<file path="config.mk">
export PLATFORM = asap7
export DESIGN_NAME = add_serial_seq
export DESIGN_NICKNAME = d
export VERILOG_FILES = /design/src/rtl/add_serial_seq.sv
export SDC_FILE = /design/constraint.sdc
export NUM_CORES = 1
export LEC_CHECK = 0
export ABC_AREA = 1
export BUFFER_PORTS_ARGS = -buffer_cell BUFx2_ASAP7_75t_R
export CORE_MARGIN = 2.5
export CORE_UTILIZATION = 59
export CORNER = WC
export DETAILED_ROUTE_END_ITERATION = 6
export GPL_ROUTABILITY_DRIVEN = 1
export PLACE_DENSITY = 0.86
export SYNTH_ARGS = -nofsm -noshare
export SYNTH_HDL_FRONTEND = slang
export SYNTH_SLANG_ARGS = --single-unit
export TNS_END_PERCENT = 50
</file>
<file path="constraint.sdc">
# times in ps, capacitances in fF
create_clock -name clk -period 620 [get_ports clk]
set_input_delay 31 -clock clk [delete_from_list [all_inputs] [get_ports clk]]
set_output_delay 31 -clock clk [all_outputs]
set_load 10 [all_outputs]
</file>
<file path="src/rtl/add_serial_seq.sv">
// Operand sequencer for the 8-bit serial adder: collects A/B, fires the adder, captures its sum.
// Optional sum self-check enabled by defining ADD_SERIAL_SEQ_CHECK_EN.
module add_serial_seq #(
    parameter int WIDTH       = 8,
    parameter int WAIT_CYCLES = 9
) (
    input  logic             clk,
    input  logic             rst,
    input  logic             in_valid,
    output logic             in_ready,
    input  logic [WIDTH-1:0] in_data,
    output logic [WIDTH-1:0] add_a,
    output logic [WIDTH-1:0] add_b,
    output logic             add_en,
    input  logic [WIDTH-1:0] add_out,
    output logic             res_valid,
    input  logic             res_ready,
    output logic [WIDTH-1:0] res_data,
    output logic [15:0]      op_count,
    output logic             err
);

    localparam int CW = $clog2(WAIT_CYCLES) + 1;
    localparam logic [CW-1:0] WAIT_LOAD = CW'(WAIT_CYCLES - 1);

    typedef enum logic [2:0] {
        S_A,
        S_B,
        S_FIRE,
        S_WAIT,
        S_RESULT
    } state_t;

    state_t           r_state;
    logic             r_in_ready;
    logic [WIDTH-1:0] r_add_a;
    logic [WIDTH-1:0] r_add_b;
    logic             r_add_en;
    logic             r_res_valid;
    logic [WIDTH-1:0] r_res_data;
    logic [15:0]      r_op_count;
    logic [CW-1:0]    r_wait_cnt;

    logic w_in_hs;
    logic w_out_hs;
    logic w_capture;

    assign w_in_hs   = in_valid && r_in_ready;
    assign w_out_hs  = r_res_valid && res_ready;
    assign w_capture = (r_state == S_WAIT) && (r_wait_cnt == '0);

    always_ff @(posedge clk or posedge rst) begin
        if (rst) begin
            r_state     <= S_A;
            r_in_ready  <= 1'b1;
            r_add_a     <= '0;
            r_add_b     <= '0;
            r_add_en    <= 1'b0;
            r_res_valid <= 1'b0;
            r_res_data  <= '0;
            r_op_count  <= '0;
            r_wait_cnt  <= '0;
        end else begin
            case (r_state)
                S_A: begin
                    if (w_in_hs) begin
                        r_add_a <= in_data;
                        r_state <= S_B;
                    end
                end
                S_B: begin
                    if (w_in_hs) begin
                        r_add_b    <= in_data;
                        r_in_ready <= 1'b0;
                        r_add_en   <= 1'b1;
                        r_state    <= S_FIRE;
                    end
                end
                S_FIRE: begin
                    r_add_en   <= 1'b0;
                    r_wait_cnt <= WAIT_LOAD;
                    r_state    <= S_WAIT;
                end
                S_WAIT: begin
                    if (r_wait_cnt == '0) begin
                        r_res_data  <= add_out;
                        r_res_valid <= 1'b1;
                        r_state     <= S_RESULT;
                    end else begin
                        r_wait_cnt <= r_wait_cnt - CW'(1);
                    end
                end
                S_RESULT: begin
                    if (w_out_hs) begin
                        r_res_valid <= 1'b0;
                        r_op_count  <= r_op_count + 16'd1;
                        r_in_ready  <= 1'b1;
                        r_state     <= S_A;
                    end
                end
                default: begin
                    r_state    <= S_A;
                    r_in_ready <= 1'b1;
                end
            endcase
        end
    end

`ifdef ADD_SERIAL_SEQ_CHECK_EN
    logic [WIDTH-1:0] w_ref_sum;
    logic             r_err;

    // operands are frozen during the wait, so the reference is exact at capture
    assign w_ref_sum = r_add_a + r_add_b;

    always_ff @(posedge clk or posedge rst) begin
        if (rst) begin
            r_err <= 1'b0;
        end else if (w_capture && (w_ref_sum != add_out)) begin
            r_err <= 1'b1;
        end
    end

    assign err = r_err;
`else
    logic w_unused;

    assign w_unused = w_capture;
    assign err      = 1'b0;
`endif

    assign in_ready  = r_in_ready;
    assign add_a     = r_add_a;
    assign add_b     = r_add_b;
    assign add_en    = r_add_en;
    assign res_valid = r_res_valid;
    assign res_data  = r_res_data;
    assign op_count  = r_op_count;

endmodule

</file>
==> impl_metrics.yaml, run 1 <==
setup_path:
  critical-path-max-stage-delay_ps: 132
  worstPathRequired_ps: 680
  start_kind: "register"
  cp_top_family: "simple AND/OR/NAND/NOR gates"
  slowest_stage: "DFFASRHQNx1"
  path_max_fanout: 19
  crit_top_cell: "NAND2x1"
  crit_type: "reg2reg"
  endpoint_kind: "register"
  critical_path.cell_chain: "NAND3x1 -> NOR2x1 -> NAND2x1 -> NOR2x2 -> INVx1 -> NAND2x1 -> AOI21x1"
  critPathArrivalTime_ps: 497
  crit_buf_inv: 1
floorplan:
  die_h_um: 13.1
  ios: 64
  initial_core_util: 0.613
  dieArea_um2: 171
  die_x_um: 13.1
  core_um2: 62.6
  rows: 29
detailed_routing:
  dr.pass1.iters: 4
  ant_nets: 0
  routedWlPerCell_um: 1.56
  routed_wl_um: 741
  route.detailed.drc: 0
  vias: 2593
  viasPerCell: 5.47
  dr_wl_m3_um: 360
  wl_m2_um: 238
  m4_length_um: 95
  drt_iter0_markers: 49
sta:
  worst_hold_slack_ps: 12.0
  fin_tns_setup_ps: 0
  fmax_ghz: 2.29
  hold_violations: 0
  period_share: 0.705
  finalClockSkew_ps: 11.2
  rsz0062_at_grt: "no"
  min_period_ps: 437
  setup_ws_ps: 183
  maxSlewViolCount: 0
  setup_viol: 0
  slew_headroom: 0.289
  tightest_slew_ps: 227
place:
  port_buffers: 62
  gp_congestion: 0.529
  dp_slack_ps: 189
  dp_hpwl_um: 560
global_route:
  grt_max_degree: 35
  grt_pass1_wl_um: 1200
  grt_pass1_vias: 2494
  grt-ovfl-total: 0
  grt_usage: 0.0545
synth:
  avgSynthCellArea_um2: 0.144
  ys.flop_type: "DFFASRHQNx1"
  ys_async_sr_fraction: 1.00
  seq_area_frac_synth: 0.504
  synth.distinct_cells: 29
  netlist_area_um2: 38.4
  synth_seq_cells: 51
  ys_warn_count: 1
  postSynthCellCount: 266
final_layout:
  final_common_cell: "BUFx2"
  final_nets: 435
  area_growth_syn_to_layout_pct: 29.1
  diodes: 0
  drive_gt1_frac: 0.329
  final_cell_mix: "BUFx2, INVx1, DFFASRHQNx1, TIEHIx1, NOR2x1"
pwr:
  peakVddDrop_uv: 2270
  p_per_area_nw_per_um2: 7740
  p_leak_nw: 459
clocking:
  cts.clk_slew.worst_paths_ps: 73
  cts_tree: "built"
  cts_max_path_buffers: 2
  clk_latency_ps: 87
  h-tree-depth: 2
  numCtsBuffers: 5
  cts.sinks: 51
  postCtsSetupRepairBufs: 0
  clockRootBuffer: "BUFx2"
worst_hold_path:
  hold_class: "in2reg"
outcome:
  status: "complete, no violations"
run:
  maxCapViolCount: 0
==> metal layers <==
metal	part of all wire	vias to the layer above	global-route usage
M5	0.063	0	0.0225
M6	0	0	0
M7	0	-	0
M2	0.32	1364	0.105
M3	0.49	148	0.110
M4	0.13	39	0.0287
M1	-	1042	-
==> registers in the layout, summed over array words and instances (netlist names) <==
register    flops
add_a           8
op_count       16
add_en          1
r_state         3
in_ready        1
r_wait_cnt      5
add_b           8
res_valid       1
res_data        8
==> worst min-delay path, cell delays in order <==
cell and delay, ps:
BUFx2 23, BUFx2 26, BUFx2 27, NAND2x1 18, OAI21x1 12
==> Yosys cell counts, types with 2 or more instances <==
master / n / share of area
AOI21x1: 13 / 0.040
OAI21x1: 14 / 0.043
AND3x1: 5 / 0.011
NOR2x2: 3 / 0.011
INVx2: 6 / 0.0091
DFFASRHQNx1: 51 / 0.50
AND2x4: 2 / 0.0076
XOR2x2: 8 / 0.033
INVx1: 55 / 0.063
BUFx6f: 2 / 0.0076
AO21x1: 21 / 0.048
NAND2x2: 3 / 0.011
AND2x2: 4 / 0.0091
NAND3x1: 6 / 0.025
NAND2x1: 28 / 0.064
NOR2x1: 32 / 0.073
==> logic make-up after synthesis <==
group,Yosys count,synth area share
compound gates,52,0.143
xor+xnor,10,0.0422
buf+inv,65,0.0836
flops,51,0.504
other cells,2,0.00228
simple gates,86,0.225
==> through the flow <==
stage	power, mW	utilization	std cells	area, µm²
detailed placement	0.346	0.742	433	46.4
global placement	0.344	0.742	433	46.4
global route	0.397	0.792	474	49.5
floorplan	0.308	-	316	40.6
CTS	0.385	0.792	474	49.5
finish	0.384	0.792	474	49.5
==> path summary, 6_finish.rpt <==
path,from,to,slack [ps],cells after the start
setup reg to reg,r_wait_cnt[1],r_wait_cnt[3],183,7
max in group asynchronous,rst,add_a[1],427,4
hold / removal,add_out[3],res_data[3],12,5
setup / recovery,r_wait_cnt[1],r_wait_cnt[3],183,7
hold reg to reg,in_ready,in_ready,79,1
min in group asynchronous,rst,op_count[12],14,3
==> area by class of cell <==
type                    count  area [µm²]
clock buffers               7       0.642
clock inverters             1      0.0875
fillers                   308        13.0
inverters                  61        2.77
multi-input cells         148        15.7
flip-flops and latches     51        19.3
well taps                  58        1.69
tie cells                  52        2.27
repair buffers             96        7.00
==> report_power, final <==
part,total [mW],switching (mW),internal [mW]
clock,0.0372,0.0234,0.0138
sequential,0.132,0.0239,0.108
combinational,0.214,0.148,0.0658
==> timing repair <==
item                                   in CTS  in global routing
hold buffers                               33                  0
resized for setup                           0                  0
endpoints found under the hold margin      56                  0
setup endpoints to repair                   0                  0
(Power assumes the default switching activity.)
==> run 2, diff against run 1 <==
CORE_UTILIZATION = 50   (was 59)
PLACE_DENSITY = 0.78   (was 0.86)
clock period = 350 ps   (was 620 ps; I/O delays follow)
==> impl_metrics.yaml, run 2 (synthesis results as in run 1) <==
outcome:
  status: "finished with violations"
  violations: "setup timing"
sta:
  maxSlewViolCount: 0
  tightest_slew_ps: 177
  fmax_ghz: 2.75
  min_period_ps: 364
  setup_ws_ps: -13.5
  hold_violations: 0
  finalClockSkew_ps: 10.5
  slew_headroom: 0.446
  rsz0062_at_grt: "yes"
  setup_viol: 23
  period_share: 1.04
detailed_routing:
  dr_wl_m3_um: 417
  m4_length_um: 79
  drt_iter0_markers: 56
  routed_wl_um: 825
  routedWlPerCell_um: 1.54
  vias: 2879
  wl_m2_um: 271
  viasPerCell: 5.37
  route.detailed.drc: 0
  dr.pass1.iters: 4
  ant_nets: 0
clocking:
  h-tree-depth: 2
  cts_tree: "built"
  clk_latency_ps: 87
  clockRootBuffer: "BUFx2"
  cts.sinks: 51
  cts_max_path_buffers: 2
  numCtsBuffers: 5
  cts.clk_slew.worst_paths_ps: 74
setup_path:
  r2r_end: "op_count[5]"
  critPathArrivalTime_ps: 426
  crit_path_start: "r_state[2]"
  endpoint_kind: "register"
  cp-endpoint: "op_count[5]"
  worstPathRequired_ps: 412
  start_kind: "register"
  reg2reg_slack_ps: -14
  r2r-start: "r_state[2]"
  crit_type: "reg2reg"
  path_max_fanout: 7
  reg2regPathDepth: 6
pwr:
  p_leak_nw: 578
  p_per_area_nw_per_um2: 13100
  peakVddDrop_uv: 4030
  p_total_mw: 0.717
floorplan:
  dieArea_um2: 189
  die_h_um: 13.8
  initial_core_util: 0.527
  ios: 64
  core_um2: 72.8
  rows: 31
  die_x_um: 13.8
global_route:
  grt_max_degree: 27
  grt_pass1_vias: 2719
  grt_usage: 0.0514
  grt_pass1_wl_um: 1300
  grt-ovfl-total: 0
final_layout:
  final_nets: 493
  final_cell_mix: "BUFx2, DFFASRHQNx1, TIEHIx1, INVx1, NOR2x1"
  final_common_cell: "BUFx2"
  area_growth_syn_to_layout_pct: 43.0
  diodes: 0
  drive_gt1_frac: 0.432
  largest_reg_flops: 16
  stdcell_area_um2: 54.9
worst_hold_path:
  hold_class: "in2reg"
  hold_depth: 5
place:
  place_area_um2: 49.0
  port_buffers: 62
  dp_hpwl_um: 628
  gp_congestion: 0.528
run:
  maxCapViolCount: 0
[run 2: area by class of cell]
class / count / area (µm²)
timing repair buffer: 153 / 11.7
inverter: 61 / 2.84
tie: 52 / 2.27
fill: 372 / 17.9
clock buffer: 6 / 0.437
multi-input combinational: 149 / 16.3
tap: 62 / 1.81
clock inverter: 2 / 0.204
sequential: 51 / 19.3
[run 2: how the worst min path moves through the flow]
stage                     slack (ps)             to  startpoint
after global placement            53    res_data[3]  add_out[3]
after floorplan                   26    res_data[0]  add_out[0]
final                              6     r_state[2]   res_ready
after CTS                         10  r_wait_cnt[3]         rst
after detailed placement          55    res_data[3]  add_out[3]
after global routing               5     r_state[2]   res_ready
[run 2: critical path, cell delays in order (launching register included)]
cell,delay [ps]
DFFASRHQNx1,116
BUFx3,41
NOR2x2,21
NAND2x2,22
BUFx3,41
OR3x1,47
XOR2x2,49
[run 2: what timing repair did]
| action | 4_1_cts | 5_1_grt |
|---|---|---|
| setup buffers | 5 | 4 |
| pin swaps | 7 | 7 |
| cloned | 0 | 1 |
| hold buffers | 51 | 0 |
| resized for setup | 5 | 13 |
| setup endpoints to repair | 42 | 50 |
| hold endpoints to repair | 49 | 0 |
[run 2: power by group]
part | internal (mW) | switching [mW]
logic | 0.147 | 0.281
clock network | 0.0169 | 0.0440
registers | 0.192 | 0.0362
total | 0.355 | 0.361
[run 2: layer usage]
layer,GRT usage,part of all wire
M2,0.0940,0.33
M3,0.111,0.51
M4,0.0232,0.096
M5,0.0215,0.069
M6,0,0
M7,0,0
[run 2: per-stage QoR]
stage / hold slack (ps) / utilization / cells / TNS, ps / setup slack, ps
final: 5.72 / 0.754 / 536 / -83.3 / -13.5
after CTS: 9.66 / 0.741 / 531 / -144 / -14.0
after floorplan: 26.5 / - / 316 / -554 / -44.4
after global placement: 53.5 / 0.674 / 467 / 0 / 1.82
after detailed placement: 54.9 / 0.674 / 467 / -16.9 / -6.68
after global routing: 5.14 / 0.754 / 536 / -396 / -19.0
==> run 3, diff against run 2 <==
CORE_MARGIN = default   (was 2.5)
SKIP_CTS_REPAIR_TIMING = 1   (was default)
==> impl_metrics.yaml, run 3 (synthesis results as in run 1) <==
pwr:
  p_per_area_nw_per_um2: 13100
  p_total_mw: 0.708
  p_leak_nw: 558
  peakVddDrop_uv: 4330
final_layout:
  final_common_cell: "BUFx2"
  largest_reg_flops: 16
  final_util: 0.722
  drive_gt1_frac: 0.424
  diodes: 0
  final_cell_mix: "BUFx2, DFFASRHQNx1, TIEHIx1, INVx1, NOR2x1"
  area_growth_syn_to_layout_pct: 41.3
  final_nets: 489
floorplan:
  dieArea_um2: 116
  die_x_um: 10.8
  initial_core_util: 0.511
  die_h_um: 10.8
  rows: 32
  core_um2: 75.1
  ios: 64
setup_path:
  endpoint_kind: "register"
  start_kind: "register"
  critPathArrivalTime_ps: 432
  path_max_fanout: 7
  worstPathRequired_ps: 410
  crit_type: "reg2reg"
clocking:
  cts_tree: "built"
  clk_latency_ps: 85
  numCtsBuffers: 5
  clockRootBuffer: "BUFx2"
  cts.sinks: 51
  h-tree-depth: 2
  cts_max_path_buffers: 2
  cts.clk_slew.worst_paths_ps: 69
sta:
  maxSlewViolCount: 0
  rsz0062_at_grt: "yes"
  fin_tns_setup_ps: -235
  period_share: 1.06
  setup_ws_ps: -22.1
  tightest_slew_ps: 143
  slew_headroom: 0.554
  finalClockSkew_ps: 10.8
  setup_viol: 24
  fmax_ghz: 2.69
  hold_violations: 0
  min_period_ps: 372
global_route:
  grt_use_m4: 0.0283
  busiest_layer: "M2"
  grt_pass1_wl_um: 1050
  use_m2: 0.150
  grtUsagem3: 0.138
  grt_usage: 0.0697
  grt-ovfl-total: 0
  grt_pass1_vias: 2551
  grt_max_degree: 22
place:
  gp_congestion: 0.526
  port_buffers: 62
  dp_slack_ps: -13.5
  dp_hpwl_um: 515
outcome:
  status: "finished with violations"
  violations: "setup timing"
detailed_routing:
  dr.pass1.iters: 4
  ant_nets: 0
  route.detailed.drc: 0
  vias: 2869
  drt_iter0_markers: 42
  routedWlPerCell_um: 1.32
  viasPerCell: 5.38
  routed_wl_um: 706
run:
  maxCapViolCount: 0
worst_hold_path:
  hold_class: "in2async"
-- run 3: metrics by stage --
step           cell area, µm²  hold WS [ps]  cells
2_1_floorplan            40.7          26.5    316
3_3_place_gp             49.0          53.7    469
3_5_place_dp             49.0          54.4    469
4_1_cts                  49.5         -55.3    476
5_1_grt                  54.2          2.77    533
6_report                 54.2          6.46    533
-- run 3: per-layer routing --
layer	vias up	wire [µm]
M1	1149	-
M2	1524	243
M3	150	366
M4	46	62
M5	0	33
M6	0	0
M7	-	0
-- run 3: path summary, 6_finish.rpt --
path,from,endpoint,slack (ps),cells past startpoint
min in group clk,in_valid,in_ready,9,4
worst max-delay path,r_state[1],op_count[5],-22,6
worst min register to register,res_data[7],res_data[7],79,1
worst min-delay path,rst,op_count[4],6,4
worst max register to register,r_state[1],op_count[5],-22,6
max in group asynchronous,rst,add_b[1],212,5
-- run 3: critical path, stage by stage (launching register included) --
cell	delay (ps)
DFFASRHQNx1	132
NAND2x2	27
NOR2x2	23
NAND2x2	26
BUFx3	44
OR3x1	47
XOR2x2	49
-- run 3: report_power, final --
part	leakage (nW)	total (mW)	internal, mW	switching (mW)
registers	124	0.228	0.192	0.0360
clock network	7.19	0.0552	0.0139	0.0413
logic	427	0.425	0.146	0.279
total	558	0.708	0.351	0.356
-- run 3: area by class of cell --
type,instances,area [µm²]
clock inverter,2,0.160
fill,367,20.9
timing repair buffer,149,11.2
tie,52,2.27
sequential,51,19.3
tap,64,1.87
inverter,61,2.84
clock buffer,5,0.365
multi-input combinational,149,16.2
